===== src/rtl/tcu_kstep_sequencer.sv =====
// K-step sequencer for the TCU fused dot-product unit: streams operand beats and carries the FEDP result
// back as the next addend. Define TCU_KSTEP_PERF_EN to add the perf_steps/perf_stalls counters.
module tcu_kstep_sequencer #(
  parameter int N       = 4,
  parameter int LATENCY = 4,
  parameter int STEPW   = 4,
  parameter int XLEN    = 32
) (
  input  logic                clk,
  input  logic                reset,
  input  logic                req_valid,
  output logic                req_ready,
  input  logic [3:0]          req_fmt_s,
  input  logic [3:0]          req_fmt_d,
  input  logic [STEPW-1:0]    req_steps,
  input  logic [XLEN-1:0]     req_c,
  input  logic                beat_valid,
  output logic                beat_ready,
  input  logic [N*XLEN-1:0]   beat_a,
  input  logic [N*XLEN-1:0]   beat_b,
  output logic                fedp_enable,
  output logic [3:0]          fedp_fmt_s,
  output logic [3:0]          fedp_fmt_d,
  output logic [N*XLEN-1:0]   fedp_a_row,
  output logic [N*XLEN-1:0]   fedp_b_col,
  output logic [XLEN-1:0]     fedp_c_val,
  input  logic [XLEN-1:0]     fedp_d_val,
  output logic                rsp_valid,
  input  logic                rsp_ready,
  output logic [XLEN-1:0]     rsp_d
`ifdef TCU_KSTEP_PERF_EN
  ,
  output logic [31:0]         perf_steps,
  output logic [31:0]         perf_stalls
`endif
);

  localparam int WAITW = (LATENCY > 0) ? $clog2(LATENCY + 1) : 1;

  typedef enum logic [1:0] {
    S_IDLE  = 2'd0,
    S_ISSUE = 2'd1,
    S_WAIT  = 2'd2,
    S_DONE  = 2'd3
  } state_e;

  state_e           state_q;
  logic [XLEN-1:0]  acc_q;
  logic [STEPW-1:0] steps_q;
  logic [WAITW-1:0] wait_q;
  logic [3:0]       fmt_s_q;
  logic [3:0]       fmt_d_q;
  logic             capture_s;

  // The cycle in which the FEDP result for the current step is valid and gets folded into acc.
  assign capture_s = (LATENCY == 0) ? ((state_q == S_ISSUE) && beat_valid)
                                    : ((state_q == S_WAIT) && (wait_q == WAITW'(1)));

  // Job sequencing FSM: request latch, beat issue, latency wait, response hold.
  always_ff @(posedge clk or posedge reset) begin
    if (reset) begin
      state_q <= S_IDLE;
      acc_q   <= '0;
      steps_q <= '0;
      wait_q  <= '0;
      fmt_s_q <= 4'd0;
      fmt_d_q <= 4'd0;
    end else begin
      case (state_q)
        S_IDLE: begin
          if (req_valid) begin
            fmt_s_q <= req_fmt_s;
            fmt_d_q <= req_fmt_d;
            steps_q <= req_steps;
            acc_q   <= req_c;
            state_q <= (req_steps == '0) ? S_DONE : S_ISSUE;
          end
        end
        S_ISSUE: begin
          if (beat_valid) begin
            if (LATENCY == 0) begin
              acc_q   <= fedp_d_val;
              steps_q <= steps_q - STEPW'(1);
              state_q <= (steps_q == STEPW'(1)) ? S_DONE : S_ISSUE;
            end else begin
              wait_q  <= WAITW'(LATENCY);
              state_q <= S_WAIT;
            end
          end
        end
        S_WAIT: begin
          wait_q <= wait_q - WAITW'(1);
          if (capture_s) begin
            acc_q   <= fedp_d_val;
            steps_q <= steps_q - STEPW'(1);
            state_q <= (steps_q == STEPW'(1)) ? S_DONE : S_ISSUE;
          end
        end
        S_DONE: begin
          if (rsp_ready) begin
            state_q <= S_IDLE;
          end
        end
        default: state_q <= S_IDLE;
      endcase
    end
  end

  // Enable stays high from the issue cycle until the cycle before the result is captured.
  assign fedp_enable = ((state_q == S_ISSUE) && beat_valid) ||
                       ((state_q == S_WAIT) && (wait_q > WAITW'(1)));

  assign req_ready  = (state_q == S_IDLE);
  assign beat_ready = (state_q == S_ISSUE);
  assign rsp_valid  = (state_q == S_DONE);
  assign rsp_d      = acc_q;
  assign fedp_c_val = acc_q;
  assign fedp_fmt_s = fmt_s_q;
  assign fedp_fmt_d = fmt_d_q;
  assign fedp_a_row = beat_a;
  assign fedp_b_col = beat_b;

`ifdef TCU_KSTEP_PERF_EN
  logic [31:0] perf_steps_q;
  logic [31:0] perf_stalls_q;
  logic        stall_s;

  assign stall_s = (state_q == S_ISSUE) && !beat_valid;

  // Free-running event counters, wrapping naturally at 2^32.
  always_ff @(posedge clk or posedge reset) begin
    if (reset) begin
      perf_steps_q  <= 32'd0;
      perf_stalls_q <= 32'd0;
    end else begin
      if (capture_s) begin
        perf_steps_q <= perf_steps_q + 32'd1;
      end
      if (stall_s) begin
        perf_stalls_q <= perf_stalls_q + 32'd1;
      end
    end
  end

  assign perf_steps  = perf_steps_q;
  assign perf_stalls = perf_stalls_q;
`endif

endmodule


===== config.mk =====
export PLATFORM = ihp-sg13g2
export DESIGN_NAME = tcu_kstep_sequencer
export DESIGN_NICKNAME = d
export VERILOG_FILES = /design/src/rtl/tcu_kstep_sequencer.sv
export SDC_FILE = /design/constraint.sdc
export NUM_CORES = 1
export LEC_CHECK = 0
export ABC_CLOCK_PERIOD_IN_PS = 1200
export BUFFER_PORTS_ARGS = -buffer_cell sg13g2_buf_2
export CAP_MARGIN = 20
export CORE_AREA = 24 24 203 206
export CTS_CLUSTER_DIAMETER = 80
export CTS_CLUSTER_SIZE = 4
export DETAILED_ROUTE_END_ITERATION = 6
export DIE_AREA = 0 0 227 230
export SLEW_MARGIN = 5
export SYNTH_ARGS = -nofsm -noshare
export SYNTH_HDL_FRONTEND = slang
export SYNTH_SLANG_ARGS = --single-unit

===== constraint.sdc =====
create_clock -name clk -period 1.2 [get_ports clk]
set_input_delay 0.06 -clock clk [delete_from_list [all_inputs] [get_ports clk]]
set_output_delay 0.06 -clock clk [all_outputs]
set_load 0.005 [all_outputs]

==> results of run 1 <==
cell families after synthesis:
logic type | count (synthesis) | synth area share
mux | 74 | 0.2049
flops | 49 | 0.3639
compound gates | 25 | 0.03657
simple gates | 30 | 0.04043
buf+inv | 305 | 0.3542
Yosys cell counts, types with 2 or more instances:
cell type  count  area share
o21ai_1       11       0.015
nand3_1        4      0.0055
nor4_1         2      0.0033
and2_1         2      0.0028
nand2_1        4      0.0044
a21o_1         2      0.0039
nor3_1         2      0.0028
nand2b_1       4      0.0055
a21oi_1       10       0.014
mux2_1        69        0.19
mux2_2         5       0.015
dfrbpq_1      49        0.36
buf_2          2      0.0028
buf_16         3       0.021
buf_1        293        0.32
inv_1          6      0.0050
or2_1          3      0.0041
nor2_1         5      0.0055
sequential cells by signal (all words and copies together) (netlist names):
register	count
state_q	2
wait_q	3
steps_q	4
fedp_fmt_d	4
fedp_c_val	32
fedp_fmt_s	4
power groups by stage:
stage,registers (mW),clock network [mW],logic (mW)
after floorplan,3.66,0,2.13
after global placement,3.77,0,3.03
after detailed placement,3.79,0,3.05
after CTS,3.77,1.04,3.06
after global routing,3.85,1.10,3.26
final,3.75,1.01,3.02
per-layer routing:
metal,part of all wire,up-vias,GRT usage
Metal5,0.032,-,0.006061
Metal4,0.11,28,0.02450
Metal3,0.39,222,0.06435
Metal2,0.48,1261,0.1031
Metal1,-,1100,-
layout make-up:
cell class	count	area [µm²]	share of cell area
clock buffers	9	212.3	0.03409
clock inverters	7	38.10	0.006119
inverters	6	32.66	0.005245
multi-input cells	129	1862	0.2990
flip-flops and latches	49	2400	0.3855
repair buffers	180	1682	0.2701
worst max path at each step:
stage | startpoint | endpoint | slack [ns] | cells past startpoint
2_1_floorplan | reset | fedp_c_val[0] | 0.08 | 1
3_3_place_gp | wait_q[2] | fedp_c_val[0] | 0.08 | 6
3_5_place_dp | wait_q[1] | fedp_c_val[23] | 0.05 | 6
4_1_cts | wait_q[1] | fedp_c_val[23] | 0.02 | 6
5_1_grt | wait_q[2] | fedp_c_val[0] | 0.006 | 6
6_report | wait_q[1] | fedp_c_val[23] | 0.07 | 6
layout by cell type, fill, tap and decap left out, drive strengths merged:
cell type | netlist | layout
a21oi | 10 | 10
inv | 6 | 13
nor4 | 2 | 2
mux2 | 74 | 74
dfrbpq | 49 | 49
nor2b | 1 | 1
nand2 | 5 | 5
nand2b | 4 | 4
buf | 299 | 189
or2 | 4 | 4
a21o | 2 | 2
a221oi | 1 | 1
nand3b | 1 | 1
nor3 | 2 | 2
nand3 | 4 | 4
a22oi | 1 | 1
nor2 | 5 | 5
o21ai | 11 | 11
and2 | 2 | 2
worst max-delay path, cell delays in order, from the launching register on:
cell and delay [ns]:
dfrbpq_1 0.20, or2_1 0.14, o21ai_1 0.12, and2_2 0.16, buf_8 0.10, buf_2 0.13, mux2_1 0.18
repair_timing:
item / CTS / global route
setup buffers: 0 / 1
endpoints found under the setup margin: 0 / 21
resized for setup: 0 / 1
hold buffers: 0 / 0
per-stage QoR:
step / utilization / hold WS, ns / setup slack, ns
finish: 0.1963 / 0.03961 / 0.06818
CTS: 0.1960 / 0.03084 / 0.01662
detailed placement: 0.1881 / 0.1200 / 0.05238
global placement: 0.1881 / 0.1200 / 0.07976
floorplan: - / 0.1426 / 0.07539
global route: 0.1963 / 0.04427 / 0.005973
==> metrics.csv, run 1 <==
metric;value;unit
slew_headroom;0.8808;
critical_path_class;reg -> reg;
r2r_end;fedp_c_val[23];
power_density;1249;nW/µm²
track_usage;0.04779;
r2r_cells;6;
p_leak;1627;nW
nFillCells;2275;
switching_share;0.2609;
wl_per_cell;53.77;µm
synth-main-ff-cell;dfrbpq_1;
row_count;47;
power_frac_clock;0.129;
cts_sinks;49;
nNetsFinal;712;
max-cap-violations;0;
metal3_length;7.889;mm
ant_nets;0;
drv_slew;0;
worstSkewPairLatency;0.17;ns
num_vias;2611;
p_int;5.749;mW
final_cell_area;6227;µm²
seqPwrFrac;0.483;
setup_violations;0;
antenna_found_initial;0;
worstSetupEndpointType;register;
final-hold-violation-count;0;
finalCritPeriodShare;0.9432;
tns;0;ns
dpl-instance-area;5968;µm²
r2r-start;wait_q[1];
cts-htree-levels;3;
synthCells;483;
chipHeight;230;µm
dieArea;52210;µm²
start_util;0.2080;
place_hpwl;17.60;mm
avgSynthCellArea;13.66;µm²
die-width;227;µm
synth.distinct_cells;25;
wl_metal4;2.155;mm
core-area;31720;µm²
crit_arrival;1.19;ns
crit_path_start_kind;register;
tritoncts;done;
diodes;0;
drv_fanout;0;
hold_class;in -> reg;
min_from;rsp_ready;
drive_gt1_frac;0.4974;
crit_fanout;8;
status;complete, no violations;
grt_max_degree;9;
gp_congestion;0.5862;
via_per_inst;6.871;
p_comb_frac;0.388;
tap_cells;0;
whs_path_depth;2;
ios;669;
power_switching;2.030;mW
period_needed;1.132;ns
seq_area_frac_synth;0.3639;
max-vdd-ir-drop;8969;µV
cts_root_buf;buf_8;
overflow;0;
synth_area;6597;µm²
p_total;7.780;mW
stdcell_count;380;
drt-metal2-wl;9.740;mm
rsz0062_at_grt;no;
ys_ff_latch;49;
drc_errors;0;
synth_nets;820;
first_pass_iters;4;
grt_first_pass_wirelength;25.86;mm
ys_warn_count;1;
min_to;state_q[1];
routed_wl;20.43;mm
worstPathRequired;1.26;ns
worst_slew_pin_slew;0.2989;ns
skew;0.003116;ns
drtIter0Drc;174;
syn_to_final_growth;-5.611;%
reg2reg_slack;0.07;ns
numCtsBuffers;9;
first_global_vias;2821;
cts.clk_slew.worst_paths;0.03;ns
cts_max_path_buffers;2;
place.port_buffers;156;
max_freq;0.8835;GHz
dp.cells;363;
Power figures use the tool's default switching activity.
==> run 2: changes to the inputs <==
--- a/config.mk
+++ b/config.mk
@@ -13,6 +13,7 @@
 export CTS_CLUSTER_SIZE = 4
 export DETAILED_ROUTE_END_ITERATION = 6
 export DIE_AREA = 0 0 227 230
+export GPL_TIMING_DRIVEN = 0
 export SLEW_MARGIN = 5
 export SYNTH_ARGS = -nofsm -noshare
 export SYNTH_HDL_FRONTEND = slang
==> run 2 against run 1 <==
Against the previous run:
- the run now ends with negative setup slack unresolved
- setup slack lost 0.068 ns
- routed wire length grew 89%
- clock power is essentially flat
- utilization grew 15 points
- critical path depth grew 3
- sequential power is essentially flat
- sequential share of layout area shrank 17 points
- non-clock buffer count grew 568
- die area is the same
- count of clock-buffer cells in the layout is the same
==> metrics.csv, run 2 (synthesis results as in run 1) <==
metric;value;unit;change
setup_ws;-0.0001305;ns;-0.06831 ns
first_global_vias;4983;;+77%
metal3_usage;0.1492;;+0.08483
p_total;9.195;mW;+18%
start_util;0.2080;;unchanged
holdBufCountCts;0;;unchanged
core-area;31720;µm²;unchanged
row_count;47;;unchanged
overflow;0;;unchanged
postLayoutCoreUtil;0.3502;;+0.1539
tns;-0.0001305;ns;-0.0001305 ns
first_pass_iters;4;;unchanged
skew;0.003045;ns;-0.00007082 ns
crit_path_start_kind;register;;
critical_path_class;reg -> reg;;
drive_gt1_frac;0.4789;;-0.01847
finalCritPeriodShare;1.000;;+0.05692
worst_slew_pin_slew;0.3129;ns;+0.01400 ns
metal2_usage;0.2217;;+0.1186
place.port_buffers;412;;+160%
nNetsFinal;1280;;+80%
metal4_usage;0.006062;;-0.01844
grt_max_degree;9;;unchanged
slew_headroom;0.8752;;-0.005583
crit_path_start;wait_q[1];;
max_stage_delay;0.19;ns;about the same
worstSkewPairLatency;0.18;ns;about the same
rsz0062_at_grt;yes;;
ios;669;;unchanged
r2r-start;wait_q[1];;
nFillCells;2064;;-9.3%
dp_slack;-0.6119;ns;-0.6642 ns
track_usage;0.09240;;+0.04461
num_vias;4504;;+73%
grt_most_used_layer;Metal2;;
cts_sinks;49;;unchanged
crit_arrival;1.26;ns;+0.07 ns
dieArea;52210;µm²;unchanged
final-hold-violation-count;0;;unchanged
cts-htree-levels;3;;unchanged
drc_errors;0;;unchanged
max-vdd-ir-drop;16820;µV;+88%
dpl-instance-area;10480;µm²;+76%
die-width;227;µm;unchanged
r2r_end;fedp_c_val[6];;
cts_max_path_buffers;2;;unchanged
crit_fanout;8;;unchanged
multi_input_area;1865;µm²;+0.19%
routed_wl;38.72;mm;+89%
antenna_found_initial;0;;unchanged
worstPathCellList;or2_1 > o21ai_1 > buf_1 > and2_1 > buf_8 > buf_16 > buf_16 > buf_16 > mux2_1;;
power_density;827.7;nW/µm²;-34%
chipHeight;230;µm;unchanged
final_cell_mix;418 x buf_2, 315 x buf_1, 69 x mux2_1;;
register_area;2408;µm²;+0.30%
hold_class;in -> reg;;
violations;negative setup slack;;
via_per_inst;4.751;;-31%
setup_violations;1;;+1
drtIter0Drc;287;;+65%
final_cell_area;11110;µm²;+78%
worstPathRequired;1.26;ns;about the same
largest_reg_flops;32;;unchanged
cpMaxStageDelayCell;dfrbpq_2;;
numCtsBuffers;9;;unchanged
worstSetupEndpointType;register;;
reg2reg_slack;-0.0001;ns;-0.07 ns
diodes;0;;unchanged
period_needed;1.200;ns;+0.06831 ns
cts_root_buf;buf_8;;
crit_end;fedp_c_val[6];;
p_leak;1381;nW;-15%
drv_slew;0;;unchanged
place_hpwl;35.87;mm;+100%
grt_first_pass_wirelength;49.64;mm;+92%
cts.clk_slew.worst_paths;0.03;ns;about the same
wl_per_cell;40.84;µm;-24%
syn_to_final_growth;68.40;%;
max-cap-violations;0;;unchanged
tritoncts;done;;
status;finished with violations;;
layout_commonest_cell;buf_2;;
max_freq;0.8332;GHz;-5.7%
gp_congestion;0.8013;;+37%
timing.critical_path.mode_cell;buf_16;;
ant_nets;0;;unchanged
tap_cells;0;;unchanged
r2r_cells;9;;+3
drv_fanout;0;;unchanged
run 2: cell type report:
class                           count  share of cell area
Buffer                            299              0.2089
Inverter                            6            0.002940
Sequential cell                    49              0.2167
Clock inverter                      7            0.003430
Timing Repair Buffer              449              0.3810
Clock buffer                        9             0.01911
Multi-Input combinational cell    129              0.1679
run 2: per-layer routing:
| layer | vias up | part of all wire | wire [µm] |
|---|---|---|---|
| Metal5 | - | 0.0037 | 143 |
| Metal4 | 8 | 0.024 | 922 |
| Metal3 | 105 | 0.44 | 17210 |
| Metal2 | 2149 | 0.53 | 20440 |
| Metal1 | 2242 | - | - |
run 2: worst min-delay path by stage:
stage	start	to	slack [ns]	cells past startpoint
global placement	rsp_ready	state_q[1]	0.22	2
floorplan	rsp_ready	state_q[1]	0.14	1
global route	rsp_ready	state_q[1]	0.03	2
CTS	rsp_ready	state_q[1]	0.02	2
detailed placement	rsp_ready	state_q[1]	0.22	2
finish	rsp_ready	state_q[1]	0.03	2
run 2: report_power, final:
part           internal, mW  total (mW)  switching [mW]
Combinational          2.77        4.43            1.66
Clock                 0.570        1.02           0.451
Sequential             3.35        3.74           0.394
Total                  6.69        9.20            2.50
run 2: critical path: cells and delay by family, from the launching register on:
kind	cells	cell delay, ns
mux	1	0.15
compound gates	1	0.12
simple gates	2	0.22
flops	1	0.19
buf+inv	5	0.40
run 2: timing repair:
action	4_1_cts	5_1_grt
pin swaps	2	4
setup buffers	9	10
resized for setup	26	15
endpoints found under the setup margin	39	27
run 2: stage by stage:
step | cells | hold WS, ns
floorplan | 483 | 0.1426
global placement | 895 | 0.2206
finish | 948 | 0.03433
global route | 948 | 0.02911
detailed placement | 915 | 0.2221
CTS | 940 | 0.02442
==> run 3: changes to the inputs <==
--- a/config.mk
+++ b/config.mk
@@ -5,14 +5,15 @@
 export SDC_FILE = /design/constraint.sdc
 export NUM_CORES = 1
 export LEC_CHECK = 0
+export ABC_AREA = 1
 export ABC_CLOCK_PERIOD_IN_PS = 1200
 export BUFFER_PORTS_ARGS = -buffer_cell sg13g2_buf_2
 export CAP_MARGIN = 20
-export CORE_AREA = 24 24 203 206
+export CORE_AREA = 24 24 204 207
 export CTS_CLUSTER_DIAMETER = 80
 export CTS_CLUSTER_SIZE = 4
 export DETAILED_ROUTE_END_ITERATION = 6
-export DIE_AREA = 0 0 227 230
+export DIE_AREA = 0 0 228 231
 export GPL_TIMING_DRIVEN = 0
 export SLEW_MARGIN = 5
 export SYNTH_ARGS = -nofsm -noshare
==> run 3 against run 2 <==
Against the previous run:
- the run now ends clean
- count of clock-buffer cells in the layout unchanged
- critical path type unchanged
- largest cell class unchanged
- critical path depth increased by 3
- synthesized cell count increased by 24%
- sequential share of layout area decreased by 0.82 points
- non-clock buffer count decreased by 2
- setup slack improved by 0.054 ns
- via count increased by 11%
- clock skew decreased by 0.0012 ns
- synthesized area increased by 7.3%
- die area increased by 0.88%
==> metrics.csv, run 3 <==
metric;value;unit;change
tap_cells;0;;unchanged
grt_first_pass_wirelength;55.22;mm;+11%
core-area;31980;µm²;+0.81%
tns;0;ns;+0.0001305 ns
ys_ff_latch;49;;unchanged
worstPathRequired;1.26;ns;about the same
power_density;875.4;nW/µm²;+5.8%
synth_top_cell_area_share;0.3391;;-0.02481
cts_root_buf;buf_8;;
period_needed;1.146;ns;-0.05421 ns
hold_class;in -> reg;;
synth_area;7080;µm²;+7.3%
final_cell_area;11530;µm²;+3.8%
ios;669;;unchanged
grt_max_degree;9;;unchanged
ys_top_cells_by_count;291 x buf_1, 65 x nand2_1, 65 x nand2b_1, 49 x dfrbpq_1, 34 x o21ai_1;;
max-cap-violations;0;;unchanged
synth-main-ff-cell;dfrbpq_1;;
dieArea;52670;µm²;+0.88%
via_per_inst;4.722;;-0.60%
cts-htree-levels;3;;unchanged
gp_congestion;0.8414;;+5.0%
dpl-instance-area;10990;µm²;+4.9%
slew_headroom;0.9006;;+0.02543
die-width;228;µm;+0.44%
layout_commonest_cell;buf_2;;
p_leak;1376;nW;-0.40%
synthCells;601;;+24%
metal2_usage;0.2186;;-0.003051
rsz0062_at_grt;no;;
routed_wl;43.20;mm;+12%
drv_slew;0;;unchanged
drt-metal2-wl;20.17;mm;-1.3%
worstSetupEndpointType;register;;
seq_area_frac_synth;0.3391;;-0.02481
max-vdd-ir-drop;11780;µV;-30%
tritoncts;done;;
ys_warn_count;1;;unchanged
skew;0.001831;ns;-0.001215 ns
crit_arrival;1.21;ns;-0.05 ns
metal4_usage;0.02489;;+0.01883
track_usage;0.1022;;+0.009801
status;complete, no violations;;
critical_path_class;reg -> reg;;
finalCritPeriodShare;0.9549;;-0.04518
cts.clk_slew.worst_paths;0.03;ns;about the same
cts_sinks;49;;unchanged
max_freq;0.8727;GHz;+4.7%
num_vias;5001;;+11%
final_cell_mix;421 x buf_2, 307 x buf_1, 65 x nand2b_1;;
drive_gt1_frac;0.4679;;-0.01104
chipHeight;231;µm;+0.43%
place.port_buffers;412;;unchanged
final-hold-violation-count;0;;unchanged
synth_nets;938;;+14%
drtIter0Drc;251;;-13%
wl_per_cell;40.80;µm;-0.10%
avgSynthCellArea;11.78;µm²;-14%
grt_most_used_layer;Metal2;;
crit_fanout;8;;unchanged
holdBufCountCts;0;;unchanged
first_pass_iters;4;;unchanged
setup_violations;0;;-1
synth.distinct_cells;24;;-4.0%
place_hpwl;40.30;mm;+12%
ant_nets;0;;unchanged
yosys.cell_count.top_type;buf_1;;
metal3_usage;0.1709;;+0.02172
drc_errors;0;;unchanged
metal3_length;20.13;mm;+17%
worstSkewPairLatency;0.18;ns;about the same
start_util;0.2214;;+0.01343
antenna_found_initial;1;;+1
worst_slew_pin_slew;0.2491;ns;-0.06376 ns
nNetsFinal;1390;;+8.6%
largest_reg_flops;32;;unchanged
crit_path_start_kind;register;;
row_count;47;;unchanged
wl_metal4;2.820;mm;+210%
syn_to_final_growth;62.87;%;
synth_area_leaders;dfrbpq_1 34%, buf_1 30%, nand2b_1 8.3%;;
postLayoutCoreUtil;0.3606;;+0.01036
drv_fanout;0;;unchanged
fin_worst_hold_slack;0.07392;ns;+0.03959 ns
overflow;0;;unchanged
first_global_vias;5500;;+10%
cts_max_path_buffers;2;;unchanged
numCtsBuffers;9;;unchanged
synth.largest_area_cell;dfrbpq_1;;
-- run 3: cell types whose count changed after synthesis, moves of 5 or more --
cell	previous run	this run
a21oi_1	10	2
nand2_1	4	65
mux2_2	5	0
o21ai_1	11	34
buf_8	1	7
mux2_1	69	8
nor2_1	5	11
nand2_2	1	32
nand2b_1	4	65
-- run 3: cell type report --
class / count / area [µm²]
antenna: 1 / 5.443
buffer: 303 / 2402
clock buffer: 9 / 212.3
clock inverter: 7 / 38.10
fill: 2072 / 20450
inverter: 11 / 61.69
multi-input combinational: 236 / 2194
sequential: 49 / 2404
timing repair buffer: 443 / 4213
-- run 3: stage by stage --
step / total power [mW] / worst slack, ns / cells
after floorplan: 6.324 / 0.07539 / 601
after global placement: 8.372 / -0.4015 / 1013
after detailed placement: 8.571 / -0.6008 / 1037
after CTS: 9.870 / 0.001959 / 1052
after global routing: 10.67 / 0.001180 / 1059
final: 10.09 / 0.05408 / 1059
-- run 3: repair_timing --
item / in CTS / in global routing
setup buffers: 0 / 7
gates resized for setup: 27 / 20
setup endpoints to repair: 38 / 33
pin swaps: 1 / 2
-- run 3: critical path: stages, from the launching register on --
cell	delay, ns
dfrbpq_2	0.19
buf_8	0.07
buf_8	0.08
nand2_2	0.04
buf_8	0.08
a21oi_2	0.04
nor2b_2	0.07
nand2_2	0.11
buf_16	0.11
buf_16	0.08
buf_16	0.08
nand2_2	0.03
nand2_1	0.04
-- run 3: routing by layer --
metal   vias to the layer above  part of all wire
Metal2                     2333              0.47
Metal4                       12             0.065
Metal1                     2517                 -
Metal5                        -            0.0017
Metal3                      139              0.47
-- run 3: final timing paths --
| check | from | to | slack (ns) | depth (start not counted) |
|---|---|---|---|---|
| max | state_q[1] | fedp_c_val[5] | 0.05 | 12 |
| min | req_fmt_d[2] | fedp_fmt_d[2] | 0.07 | 2 |
| max reg2reg | state_q[1] | fedp_c_val[5] | 0.05 | 12 |
| min reg2reg | wait_q[2] | wait_q[2] | 0.29 | 1 |
| max in group asynchronous | reset | fedp_c_val[14] | 0.32 | 5 |
| min in group asynchronous | reset | fedp_c_val[2] | 0.31 | 3 |
-- run 3: logic make-up (layout without fill, tap and decap cells) --
group / Yosys count / count (layout) / share of synthesized area
buf+inv: 316 / 773 / 0.3547
simple gates: 189 / 189 / 0.2335
flops: 49 / 49 / 0.3391
xor+xnor: 2 / 2 / 0.004100
compound gates: 37 / 37 / 0.04818
other cells: 0 / 1 / 0
mux: 8 / 8 / 0.02050
-- run 3: where the power goes --
part	total, mW	switching, mW	internal (mW)
logic	5.27	2.33	2.94
clock network	1.02	0.447	0.570
registers	3.80	0.424	3.38
